File: config.mk
export PLATFORM = asap7
export DESIGN_NAME = alu_exec_unit
export DESIGN_NICKNAME = d
export VERILOG_FILES = /design/src/rtl/alu_exec_unit.sv
export SDC_FILE = /design/constraint.sdc
export NUM_CORES = 1
export LEC_CHECK = 0
export BUFFER_PORTS_ARGS = -buffer_cell BUFx2_ASAP7_75t_R
export CORE_MARGIN = 3
export CORE_UTILIZATION = 62
export CORNER = WC
export DETAILED_ROUTE_END_ITERATION = 10
export PLACE_DENSITY = 0.83
export SYNTH_ARGS = -nofsm -noshare
export SYNTH_HDL_FRONTEND = slang
export SYNTH_SLANG_ARGS = --single-unit
File: constraint.sdc
# times in ps, capacitances in fF
create_clock -name clock -period 980 [get_ports clock]
set_input_delay 98 -clock clock [delete_from_list [all_inputs] [get_ports clock]]
set_output_delay 98 -clock clock [all_outputs]
set_load 0.5 [all_outputs]
File: src/rtl/alu_exec_unit.sv
// 8-bit execute stage: single-cycle logic/add ops, iterative shifts and shift-add multiply.
// Result and condition flags are registered and announced with a one-cycle done pulse.
module alu_exec_unit #(
    parameter int unsigned WIDTH     = 8,
    parameter int unsigned MUL_STEPS = 8
) (
    input  logic             clock,
    input  logic             reset,
    input  logic             start,
    input  logic [2:0]       op,
    input  logic [WIDTH-1:0] a,
    input  logic [WIDTH-1:0] b,
    output logic             busy,
    output logic             done,
    output logic [WIDTH-1:0] result,
    output logic             z,
    output logic             n,
    output logic             c,
    output logic             v
);

    localparam int unsigned CW = $clog2(MUL_STEPS + 1);
    localparam int unsigned AW = 2 * WIDTH;

    typedef enum logic [2:0] {
        OpAdd   = 3'b000,
        OpSub   = 3'b001,
        OpAnd   = 3'b010,
        OpOr    = 3'b011,
        OpShl   = 3'b100,
        OpShr   = 3'b101,
        OpMul   = 3'b110,
        OpPassa = 3'b111
    } op_e;

    typedef enum logic [0:0] {
        StIdle,
        StRun
    } state_e;

    state_e           state_q, state_d;
    op_e              op_q, op_d;
    logic [CW-1:0]    cnt_q, cnt_d;
    logic [WIDTH-1:0] shreg_q, shreg_d;
    logic [AW-1:0]    acc_q, acc_d;
    logic [AW-1:0]    mcand_q, mcand_d;
    logic [WIDTH-1:0] mplier_q, mplier_d;
    logic [WIDTH-1:0] result_q, result_d;
    logic             z_q, z_d;
    logic             n_q, n_d;
    logic             c_q, c_d;
    logic             v_q, v_d;
    logic             done_q, done_d;

    // Datapath helpers shared by the next-state logic
    logic             is_sub;
    logic [WIDTH-1:0] b_eff;
    logic [WIDTH:0]   sum;
    logic [AW-1:0]    acc_sum;
    logic [WIDTH-1:0] shl_val;
    logic [WIDTH-1:0] shr_val;

    // Completion bus: when complete is set the registered outputs take these values
    logic             complete;
    logic [WIDTH-1:0] res_new;
    logic             c_new;
    logic             v_new;

    assign is_sub  = (op == OpSub);
    assign b_eff   = is_sub ? ~b : b;
    assign sum     = {1'b0, a} + {1'b0, b_eff} + {{WIDTH{1'b0}}, is_sub};
    assign acc_sum = acc_q + (mplier_q[0] ? mcand_q : {AW{1'b0}});
    assign shl_val = {shreg_q[WIDTH-2:0], 1'b0};
    assign shr_val = {1'b0, shreg_q[WIDTH-1:1]};

    always_comb begin
        state_d  = state_q;
        op_d     = op_q;
        cnt_d    = cnt_q;
        shreg_d  = shreg_q;
        acc_d    = acc_q;
        mcand_d  = mcand_q;
        mplier_d = mplier_q;
        complete = 1'b0;
        res_new  = '0;
        c_new    = 1'b0;
        v_new    = 1'b0;

        unique case (state_q)
            StIdle: begin
                if (start) begin
                    unique case (op)
                        OpAdd, OpSub: begin
                            complete = 1'b1;
                            res_new  = sum[WIDTH-1:0];
                            c_new    = sum[WIDTH];
                            v_new    = (a[WIDTH-1] == b_eff[WIDTH-1]) &&
                                       (sum[WIDTH-1] != a[WIDTH-1]);
                        end
                        OpAnd: begin
                            complete = 1'b1;
                            res_new  = a & b;
                        end
                        OpOr: begin
                            complete = 1'b1;
                            res_new  = a | b;
                        end
                        OpShl, OpShr: begin
                            // Zero-count shifts finish immediately with the operand unchanged
                            if (b[2:0] == 3'd0) begin
                                complete = 1'b1;
                                res_new  = a;
                            end else begin
                                state_d = StRun;
                                op_d    = op_e'(op);
                                shreg_d = a;
                                cnt_d   = CW'(b[2:0]);
                            end
                        end
                        OpMul: begin
                            state_d  = StRun;
                            op_d     = OpMul;
                            acc_d    = '0;
                            mcand_d  = {{WIDTH{1'b0}}, a};
                            mplier_d = b;
                            cnt_d    = CW'(MUL_STEPS);
                        end
                        OpPassa: begin
                            complete = 1'b1;
                            res_new  = a;
                        end
                        default: ;
                    endcase
                end
            end

            StRun: begin
                cnt_d = cnt_q - CW'(1);
                if (op_q == OpMul) begin
                    acc_d    = acc_sum;
                    mcand_d  = mcand_q << 1;
                    mplier_d = mplier_q >> 1;
                    if (cnt_q == CW'(1)) begin
                        complete = 1'b1;
                        res_new  = acc_sum[WIDTH-1:0];
                        c_new    = |acc_sum[AW-1:WIDTH];
                        state_d  = StIdle;
                    end
                end else begin
                    shreg_d = (op_q == OpShl) ? shl_val : shr_val;
                    if (cnt_q == CW'(1)) begin
                        complete = 1'b1;
                        res_new  = shreg_d;
                        // Carry is the bit that fell off on this final step
                        c_new    = (op_q == OpShl) ? shreg_q[WIDTH-1] : shreg_q[0];
                        state_d  = StIdle;
                    end
                end
            end

            default: state_d = StIdle;
        endcase
    end

    always_comb begin
        result_d = result_q;
        z_d      = z_q;
        n_d      = n_q;
        c_d      = c_q;
        v_d      = v_q;
        done_d   = 1'b0;
        if (complete) begin
            result_d = res_new;
            z_d      = (res_new == '0);
            n_d      = res_new[WIDTH-1];
            c_d      = c_new;
            v_d      = v_new;
            done_d   = 1'b1;
        end
    end

    always_ff @(posedge clock or negedge reset) begin
        if (!reset) begin
            state_q  <= StIdle;
            op_q     <= OpAdd;
            cnt_q    <= '0;
            shreg_q  <= '0;
            acc_q    <= '0;
            mcand_q  <= '0;
            mplier_q <= '0;
            result_q <= '0;
            z_q      <= 1'b0;
            n_q      <= 1'b0;
            c_q      <= 1'b0;
            v_q      <= 1'b0;
            done_q   <= 1'b0;
        end else begin
            state_q  <= state_d;
            op_q     <= op_d;
            cnt_q    <= cnt_d;
            shreg_q  <= shreg_d;
            acc_q    <= acc_d;
            mcand_q  <= mcand_d;
            mplier_q <= mplier_d;
            result_q <= result_d;
            z_q      <= z_d;
            n_q      <= n_d;
            c_q      <= c_d;
            v_q      <= v_d;
            done_q   <= done_d;
        end
    end

    assign busy   = (state_q == StRun);
    assign done   = done_q;
    assign result = result_q;
    assign z      = z_q;
    assign n      = n_q;
    assign c      = c_q;
    assign v      = v_q;

endmodule
After elaboration in Yosys (flattened, before gate mapping)

Index checks and enable logic that the tools add are counted.

Add/sub/neg operators: 4
Equality and inequality tests: 21
Mux-type cells: 54
Bitwise operators: 4
Reduce and logical (&&, ||, !) cells: 13

Operator list:

| operator           | number |
|---|---|
| $mux 16            | 7 |
| $mux 8             | 14 |
| $pmux 16 s2        | 2 |
| $pmux 8 s2         | 3 |
| $pmux 8 s5         | 1 |
| $eq 3x3->1 const B | 6 |
| $add 16x16->16     | 1 |
| $mux 1             | 16 |
| $pmux 4 s2         | 2 |
| $pmux 1 s2         | 5 |
| $add 8x8->9        | 1 |
| $add 9x1->9        | 1 |
| $and 8x8->8        | 1 |
| $logic_not 8->1    | 1 |
| $mux 4             | 2 |
| $ne 2x2->1 const B | 4 |
| $not 8->8          | 1 |
| $or 8x8->8         | 1 |
| $reduce_and 4->1   | 2 |
| $reduce_or 8->1    | 1 |
| $eq 3x2->1 const B | 2 |
| $logic_not 3->1    | 2 |
| $ne 2x1->1 const B | 3 |
| $pmux 3 s2         | 1 |
| 14 further kinds   | 16 |

Register bits: 69
Bits of input ports: 22
Output and inout bits: 14
Word-level logic and storage cells: 109

Depth between registers and ports, before layout

Gate-level depths: netlist of run 1.

Word-level depth: 9
Gate-level depth with buffers: 15
Gate-level depth less buffers: 14

Worst setup path after synthesis of run 1

Ideal clock, no wire load.

Path kind: register to register
Start point: register mplier_q[0]
End point: register c_q, in the netlist c
Library setup time: 35.7 ps
Arrival: 775.3 ps
Required time: 944.3 ps
Setup slack: 168.9 ps
Stages on the path, launching flop included: 15
Buffers on the path: 3
Clock period less this slack: 811.1 ps
Cell sequence: DFFASRHQNx1 > BUFx3 > BUFx2 > BUFx2 > OR3x1 > FAx1 > AND4x1 > AO211x2 > AO221x1 > AO22x1 > AO221x1 > XNOR2x2 > AND5x1 > NAND3x1 > AO221x1

Cells in the longest elaborated chain, start to end: 6

Ends and longest elaborated chain:

| item                   | line | RTL |
|---|---|---|
| from (decl)            | 47   | `logic [WIDTH-1:0] mplier_q, mplier_d;` |
| from (signal assigned) | 204  | `mplier_q <= mplier_d;` |
| $mux 16                | 72   | `assign acc_sum = acc_q + (mplier_q[0] ? mcand_q : {AW{1'b0}});` |
| $add 16x16->16         | 72   |  |
| $reduce_or 8->1        | 146  | `c_new = \|acc_sum[AW-1:WIDTH];` |
| $mux 1                 | 143  | `if (cnt_q == CW'(1)) begin` |
| $mux 1                 | 139  | `if (op_q == OpMul) begin` |
| $pmux 1 s2             | 89   | `unique case (state_q)` |
| to (signal assigned)   | 194  | `c_q <= 1'b0;` |
| to (signal assigned)   | 208  | `c_q <= c_d;` |
| to (decl)              | 51   | `logic c_q, c_d;` |

Every way passes these cells.
A chain may end at the register's enable or synchronous reset.

Worst setup path in the final report of run 1

Same ends and word-level chain as after synthesis.

==> results of run 1 <==
-- logic make-up (layout without fill, tap and decap cells) --
family	Yosys count	count (layout)	share of synthesized area [%]
compound gates	239	239	33.1
simple gates	174	174	18.9
buf+inv	125	124	8.52
flops	68	68	30.1
xor+xnor	43	43	8.06
fa+ha+maj	7	7	1.24
other cells	1	68	0.0510
-- cell usage in the layout (no fill, tap or decap), types with 3 or more instances in the layout --
cell type	Yosys	routed
AO32x1	27	27
INVx1	68	68
AND2x2	39	39
OR2x2	15	15
AO21x1	57	57
AOI21x1	21	21
AND3x1	20	20
DFFASRHQNx1	68	68
XOR2x2	9	9
AOI211x1	5	5
BUFx2	53	43
OA211x2	18	18
AND4x1	8	8
OA21x2	28	28
AOI22x1	3	3
NAND3x1	6	6
OAI22x1	21	21
XNOR2x2	33	33
OR3x1	23	23
NAND2x1	23	23
AO221x1	15	15
AO211x2	5	5
OAI21x1	25	25
BUFx4	0	9
AO22x1	6	6
OA222x2	3	3
TIEHIx1	1	68
MAJx2	5	5
NOR2x1	29	29
-- through the flow --
stage,std cells,setup slack [ps]
4_1_cts,807,203
2_1_floorplan,724,169
6_report,807,199
5_1_grt,807,175
3_5_place_dp,792,169
3_3_place_gp,792,184
-- layout make-up --
class | count | area, µm² | area share (%)
Sequential cell | 68 | 25.8 | 28.2
Multi-Input combinational cell | 463 | 52.6 | 57.6
Clock buffer | 14 | 1.52 | 1.66
Tie cell | 68 | 2.97 | 3.26
Inverter | 68 | 2.97 | 3.26
Tap cell | 84 | 2.45 | 2.68
Timing Repair Buffer | 41 | 3.00 | 3.29
Clock inverter | 1 | 0.0729 | 0.0798
-- report_power, final --
group	switching, mW	internal (mW)
logic	0.120	0.111
clock network	0.0217	0.0215
registers	0.0380	0.102
total	0.179	0.235
-- registers in the layout, indices dropped and copies added (netlist names) --
register	flops
shreg_q	8
z	1
acc_q	16
op_q	3
c	1
mplier_q	8
busy	1
mcand_q	16
v	1
result	8
cnt_q	4
done	1
-- layer usage --
metal | vias up | routed length [µm]
M1 | 2386 | -
M6 | 0 | 0
M3 | 469 | 927
M4 | 44 | 199
M5 | 0 | 67
M7 | - | 0
M2 | 3598 | 632
-- final timing paths --
check                                 start        end  slack, ps  cells past startpoint
worst min-delay path                  reset  result[7]         19                      1
max in group asynchronous             reset   acc_q[2]        754                      2
worst max register to register  mplier_q[0]          c        199                     11
min in group clock                    start   cnt_q[0]         51                      3
worst max-delay path            mplier_q[0]          c        199                     11
worst min register to register    result[2]  result[2]         82                      1
==> run summary, run 1 <==
Clk pin slew, worst setup/hold paths -> 32 ps
Leak Pwr -> 894 nW
Crit path top cell by count -> AO221x1
Final ANT Viol Nets -> 0
# Max-Cap Violations -> 0
Max Transition Viols Final -> 0
Vias in the first global route -> 5771
Max H-tree Level -> 3
DRC Markers -> 0
Fin area -> 91.3 µm²
Nets -> 743
Die Span X -> 17.8 µm
Synth top cells by count -> DFFASRHQNx1 (68), INVx1 (68), AO21x1 (57)
PortBufs -> 35
Total gr overflow -> 0
Antenna cells -> 0
CTS tree -> done
Mapped Cells -> 657
DIE AREA -> 315 µm²
Top delay family on crit path -> compound AO/OA/AOI/OAI gates
Crit-path cells -> BUFx2, NOR2x1, OA211x2, AO211x2, AO221x1, AO22x1, AO221x1, XNOR2x2, AND5x1, NAND3x1, AO221x1
GRT Util Overall -> 6.82%
Share of layout cells above drive strength 1 -> 30.6%
Seq/Total Area, Yosys -> 30.1%
Worst Path Class, Setup -> register to register
Clk Latency, worst-skew pair -> 93 ps
Rel. slew slack -> 19.1%
Worst Max-Slew Pin Slew -> 259 ps
Slowest CP cell -> BUFx2
Crit path max fanout -> 35
Global Route M4 Usage -> 1.85%
Crit path required time -> 1066 ps
Setup Total Neg Slack -> 0 ps
DRT iter0 DRCs -> 213
Fin util -> 68.7%
Worst EP arrival -> 866 ps
I/O Pins -> 36
Vias per inst -> 8.05
Outcome -> complete, no violations
Synthesized area -> 85.7 µm²
Core region area -> 133 µm²
Layout area overhead -> 6.58%
Placed cell area -> 89.8 µm²
Largest area contributor in the netlist -> DFFASRHQNx1
DIE HEIGHT -> 17.8 µm
YS warnings -> 1
Final setup skew -> 7.32 ps
Clock Root Buffer -> BUFx4
Buffers and inverters on the worst path -> 1
Pwr/cell area -> 4540 mW/mm²
Drt wl/cell -> 2.26 µm
Fin crit share -> 79.6%
Num CTS Buffers -> 9
Worst hold slack -> 19.0 ps
Cts repair resizes -> 0
Peak Freq -> 1.28 GHz
Postcts setup bufs -> 0
Top_reg_cell synth -> DFFASRHQNx1
Initial Util -> 64.5%
Top Usage Layer GRT -> M2
CP Capture Type -> register
Synthesis-stage register bit count -> 68
Max stage delay on crit path -> 134 ps
CTS Buffer Depth -> 2
M2 usage -> 15.0%
CP Launch Type -> register
Final wirelength -> 1830 µm
Synth async-reset ratio -> 100%
Pwr Total -> 0.415 mW
Largest net degree at the start of global routing -> 39
RSZ-0062 raised after global routing -> false
Final setup fails -> 0
# clock sinks -> 68
M3 Use GR -> 14.0%
Maximum vdd ir drop -> 0.00168 V
Via count -> 6497
Initial DRT Pass Iterations -> 4
Netlist cell types -> 44
Final Wtd Congestion -> 0.572
Fill count -> 684
Min-Delay Path Class -> primary input to async pin
Cell row count -> 42
Synth top area cells -> DFFASRHQNx1 (30%), XNOR2x2 (6.2%), AO21x1 (5.8%), BUFx2 (4.5%), AND2x2 (4.0%)
Final Hold Violating Endpoints -> 0
Hold Buf Count CTS -> 0
First-pass GRT wire length -> 2900 µm
Share of the synthesized area in the top cell type -> 30.1%
Avg Inst Size Synth -> 0.130 µm²
DP Wirelength -> 1400 µm
Post-layout minimum cycle time -> 781 ps
Note: power is estimated with default switching activity, not from simulation.
==> run 2: changes to the inputs <==
==> constraint.sdc (replaced) <==
# times in ps, capacitances in fF
create_clock -name clock -period 819 [get_ports clock]
set_input_delay 81.9 -clock clock [delete_from_list [all_inputs] [get_ports clock]]
set_output_delay 81.9 -clock clock [all_outputs]
set_load 0.5 [all_outputs]
==> run 2 against run 1 <==
Net effect: first-iteration DRC count is 25% higher; hold slack worse by 8.7 ps; clock skew is 0.28 ps lower; core utilization is 0.31 points higher; global-route usage is 0.081 points higher; largest cell class unchanged; largest power group unchanged.
==> run summary, run 2 (same netlist as run 1, synthesis figures left out) <==
Final non-filler cell total -> 809
Cts repair resizes -> 0
Min-Delay Path Class -> primary input to async pin
DIE HEIGHT -> 17.8 µm
Final Wtd Congestion -> 0.572
Slowest CP cell -> DFFASRHQNx1
Worst EP arrival -> 815 ps
Clk Latency, worst-skew pair -> 93 ps
Worst Max-Slew Pin Slew -> 270 ps
PortBufs -> 35
# clock sinks -> 68
Cell row count -> 42
CTS tree -> done
Via count -> 6515
Final Hold Violating Endpoints -> 0
DP Wirelength -> 1400 µm
Initial DRT Pass Iterations -> 4
First-pass GRT wire length -> 2940 µm
Max Transition Viols Final -> 0
Share of layout cells above drive strength 1 -> 30.8%
Leak Pwr -> 903 nW
Max stage delay on crit path -> 105 ps
Crit path required time -> 907 ps
Hold Buf Count CTS -> 0
Initial Util -> 64.5%
Post-layout minimum cycle time -> 728 ps
Peak Freq -> 1.37 GHz
Pwr/cell area -> 5480 mW/mm²
# Max-Cap Violations -> 0
CTS Buffer Depth -> 2
Placed cell area -> 89.8 µm²
Rel. slew slack -> 15.7%
Worst hold slack -> 10.3 ps
Maximum vdd ir drop -> 0.00199 V
Fin util -> 69.0%
Antenna cells -> 0
DRC Markers -> 0
Outcome -> complete, no violations
Placed Cells -> 793
Most frequent cells in the layout -> INVx1 (68), DFFASRHQNx1 (68), TIEHIx1 (68)
Die Span X -> 17.8 µm
Largest net degree at the start of global routing -> 38
Layout area overhead -> 7.06%
Final setup skew -> 7.04 ps
CP Launch Type -> register
RSZ-0062 raised after global routing -> false
Pwr Total -> 0.503 mW
CP Capture Type -> register
GRT Util Overall -> 6.90%
Top Registers -> acc_q x16, mcand_q x16
DIE AREA -> 315 µm²
Vias in the first global route -> 5827
I/O Pins -> 36
Vias per inst -> 8.05
Final ANT Viol Nets -> 0
Setup Total Neg Slack -> 0 ps
Crit path top cell by count -> OA21x2
Total gr overflow -> 0
Drt wl/cell -> 2.26 µm
Max H-tree Level -> 3
Crit-path cells -> BUFx3, INVx1, BUFx2, AND3x1, OA21x2, OA21x2, OA21x2, AO221x1, XNOR2x2, AND5x1, NAND3x1, AO221x1
Num CTS Buffers -> 9
DRT iter0 DRCs -> 267
Clk pin slew, worst setup/hold paths -> 35 ps
Place WS -> 71.4 ps
Final wirelength -> 1830 µm
Final setup fails -> 0
Crit path max fanout -> 36
Core region area -> 133 µm²
Fin worst setup slack -> 91.2 ps
Fin area -> 91.8 µm²
Worst Path Class, Setup -> register to register
Nets -> 744
Clock Root Buffer -> BUFx4
Postcts setup bufs -> 0
Fin crit share -> 88.9%
[run 2: cell count changes in the layout (fill, tap and decap cells not counted), sizes merged]
cell / before / now
INV: 69 / 70
BUF: 55 / 56
[run 2: worst max-delay path: cells and delay by family, from the launching register on]
kind            cells  cell delay, ps
compound gates      5             217
xor+xnor            1              53
buf+inv             3             232
flops               1             105
simple gates        3             110
[run 2: area by class of cell]
type | instances | area [µm²]
flip-flops and latches | 68 | 25.8
clock inverters | 2 | 0.160
repair buffers | 42 | 3.09
tie cells | 68 | 2.97
inverters | 68 | 2.97
well taps | 84 | 2.45
multi-input cells | 463 | 52.6
clock buffers | 14 | 1.75
fillers | 688 | 41.1
[run 2: final timing paths]
path	from	endpoint	slack [ps]	depth (start not counted)
max in group asynchronous	reset	mplier_q[1]	607	2
max	mplier_q[0]	c	91	12
max reg2reg	mplier_q[0]	c	91	12
min in group clock	b[7]	mplier_q[7]	33	2
min	reset	result[7]	10	1
min reg2reg	result[3]	result[3]	83	1
[run 2: per-layer routing]
layer / GRT usage, % / wire length [µm] / share of wire (%) / vias to the layer above
M6: 0 / 0 / 0 / 0
M5: 1.96 / 59 / 3.2 / 0
M4: 1.73 / 214 / 12 / 45
M7: 0 / 0 / 0 / -
M3: 14.2 / 927 / 51 / 486
M1: - / - / - / 2390
M2: 15.4 / 630 / 34 / 3594
[run 2: where the power goes]
part	leakage (nW)	internal [mW]	switching, mW
Sequential	151	0.122	0.0460
Clock	33.4	0.0316	0.0275
Combinational	718	0.133	0.142
Total	903	0.287	0.215
==> run 3: changes to the inputs <==
--- a/config.mk
+++ b/config.mk
@@ -5,6 +5,7 @@
 export SDC_FILE = /design/constraint.sdc
 export NUM_CORES = 1
 export LEC_CHECK = 0
+export ABC_AREA = 1
 export BUFFER_PORTS_ARGS = -buffer_cell BUFx2_ASAP7_75t_R
 export CORE_MARGIN = 3
 export CORE_UTILIZATION = 62
==> run 3 against run 2 <==
Net effect: design area increased by 1.6%; flip-flop and latch count stayed put; via count is 4.7% lower; total power shrank 9.0%; largest cell class unchanged.
==> run summary, run 3 <==
Final setup fails -> 0
Slowest CP cell -> DFFASRHQNx1
M3 WL post-DR -> 808 µm
First-pass GRT wire length -> 2840 µm
Final setup skew -> 5.91 ps
Clk pin slew, worst setup/hold paths -> 31 ps
Top Registers -> acc_q x16, mcand_q x16
Layout area overhead -> 8.39%
Final wirelength -> 1740 µm
DIE HEIGHT -> 17.8 µm
Share of the synthesized area in the top cell type -> 30.0%
Final non-filler cell total -> 875
I/O Pins -> 36
Worst Max-Slew Pin Slew -> 223 ps
CP Capture Type -> register
Crit-path cells -> BUFx3, NOR2x1, XOR2x2, NAND2x1, INVx1, AND2x2, NAND3x1, INVx1, OAI21x1, NAND2x1, NAND2x1, NOR2x1, AOI21x1, OAI21x1, NAND2x2
DP Wirelength -> 1430 µm
Synth top cells by count -> INVx1 (122), NOR2x1 (78), DFFASRHQNx1 (68), NAND2x1 (68)
Fin area -> 93.2 µm²
Initial Util -> 64.7%
Fin util -> 70.1%
Die Span X -> 17.8 µm
Worst EP arrival -> 746 ps
Final Hold Violating Endpoints -> 0
Rel. slew slack -> 30.2%
Placed cell area -> 91.6 µm²
Crit path top cell by count -> NAND2x1
Most common cell after layout, fill and taps aside -> INVx1
Outcome -> complete, no violations
Min-Delay Path Class -> primary input to async pin
Initial DRT Pass Iterations -> 4
# Max-Cap Violations -> 0
Synthesis-stage register bit count -> 68
Most frequent cell after synthesis -> INVx1
CTS tree -> done
Nets -> 812
Core region area -> 133 µm²
Worst Path Class, Setup -> register to register
Clk Latency, worst-skew pair -> 90 ps
RR Startpoint -> mplier_q[0]
Synthesized area -> 86.0 µm²
Avg Inst Size Synth -> 0.123 µm²
Top_reg_cell synth -> DFFASRHQNx1
Most frequent cells in the layout -> INVx1 (121), NOR2x1 (78), NAND2x1 (68), DFFASRHQNx1 (68), TIEHIx1 (68)
PortBufs -> 35
Max stage delay on crit path -> 116 ps
Crit. Startpoint -> mplier_q[0]
Peak Freq -> 1.46 GHz
CP Launch Type -> register
Crit path max fanout -> 16
Mapped Cells -> 701
DIE AREA -> 316 µm²
Synth top area cells -> DFFASRHQNx1 (30%), NOR2x1 (7.9%), NAND2x1 (6.9%), AOI21x1 (6.4%), OAI21x1 (6.4%)
Largest net degree at the start of global routing -> 48
Setup Total Neg Slack -> 0 ps
Pwr/cell area -> 4910 mW/mm²
Synth async-reset ratio -> 100%
Placed Cells -> 861
GRT Util Overall -> 6.76%
Fin crit share -> 83.6%
DRC Markers -> 0
M4 Wirelength -> 228 µm
DRT iter0 DRCs -> 131
Vias in the first global route -> 5706
Drt wl/cell -> 1.98 µm
CTS Buffer Depth -> 2
DRT M2 WL -> 646 µm
Final Wtd Congestion -> 0.589
YS warnings -> 1
Seq/Total Area, Yosys -> 30.0%
Antenna cells -> 0
Cell row count -> 42
RSZ-0062 raised after global routing -> false
Maximum vdd ir drop -> 0.00168 V
Largest area contributor in the netlist -> DFFASRHQNx1
Total gr overflow -> 0
Hold Buf Count CTS -> 0
Max H-tree Level -> 3
Crit path required time -> 880 ps
Leak Pwr -> 881 nW
Postcts setup bufs -> 0
Via count -> 6210
Max Transition Viols Final -> 0
Post-layout minimum cycle time -> 685 ps
Pwr Total -> 0.458 mW
Share of layout cells above drive strength 1 -> 19.7%
Clock Root Buffer -> BUFx4
Num CTS Buffers -> 9
Netlist cell types -> 33
Vias per inst -> 7.10
Cts repair resizes -> 0
Final ANT Viol Nets -> 0
# clock sinks -> 68
==> run 3: cell count changes in the layout (fill, tap and decap cells not counted), sizes merged, moves of 11 or more <==
cell	change
XNOR2	-30
OAI21	+22
INV	+56
XOR2	+19
AND2	-15
AO21	-11
AO32	-17
OR2	-14
OR3	-19
OA21	-13
NOR2	+63
AOI21	+26
OA211	-15
NAND2	+49
==> run 3: kinds of logic (layout without fill, tap and decap cells) <==
| group | count (synthesis) | in the layout | synth area share, % |
|---|---|---|---|
| DFF | 68 | 68 | 30.0 |
| other | 1 | 68 | 0.0509 |
| xor gates and xnor gates | 32 | 32 | 5.97 |
| buffers and inverters | 159 | 182 | 9.85 |
| AOI/OAI and AO/OA | 210 | 210 | 28.0 |
| adders and majority gates | 2 | 2 | 0.475 |
| and+or+nand+nor | 229 | 229 | 25.7 |
==> run 3: layout make-up <==
type / count / area, µm²
clock inverter: 1 / 0.0729
fill: 705 / 39.7
multi-input combinational: 473 / 51.7
clock buffer: 13 / 1.55
sequential: 68 / 25.8
tie: 68 / 2.97
inverter: 125 / 5.53
timing repair buffer: 43 / 3.16
tap: 84 / 2.45
==> run 3: per-layer routing <==
metal / global-route usage (%) / up-vias / part of all wire, %
M1: - / 2372 / -
M6: 0 / 0 / 0
M2: 16.7 / 3380 / 37
M7: 0 / - / 0
M4: 1.32 / 28 / 13
M5: 1.81 / 0 / 3.1
M3: 12.9 / 430 / 47
==> run 3: worst max-delay path, delay by kind of cell, from the launching register on <==
family,cells,cell delay [ps]
simple gates,8,250
buf+inv,3,139
flops,1,116
compound gates,3,78
xor+xnor,1,64
==> run 3: worst paths after layout <==
kind | endpoint | slack [ps] | cells after the start
hold reg to reg | result[2] | 82 | 1
max in group asynchronous | mplier_q[6] | 608 | 2
setup / recovery | c | 134 | 15
setup reg to reg | c | 134 | 15
hold / removal | v | 23 | 1
min in group clock | mcand_q[0] | 33 | 2
==> run 3: power breakdown <==
group / internal, mW / total, mW / switching (mW)
Combinational: 0.109 / 0.259 / 0.149
Clock: 0.0271 / 0.0526 / 0.0255
Sequential: 0.116 / 0.146 / 0.0297
Total: 0.252 / 0.458 / 0.205
==> run 3: per-stage QoR <==
stage | hold WS (ps) | worst slack (ps)
6_report | 23.1 | 134
4_1_cts | 27.1 | 136
2_1_floorplan | 53.7 | 170
5_1_grt | 25.0 | 102
3_3_place_gp | 83.1 | 151
3_5_place_dp | 83.7 | 142
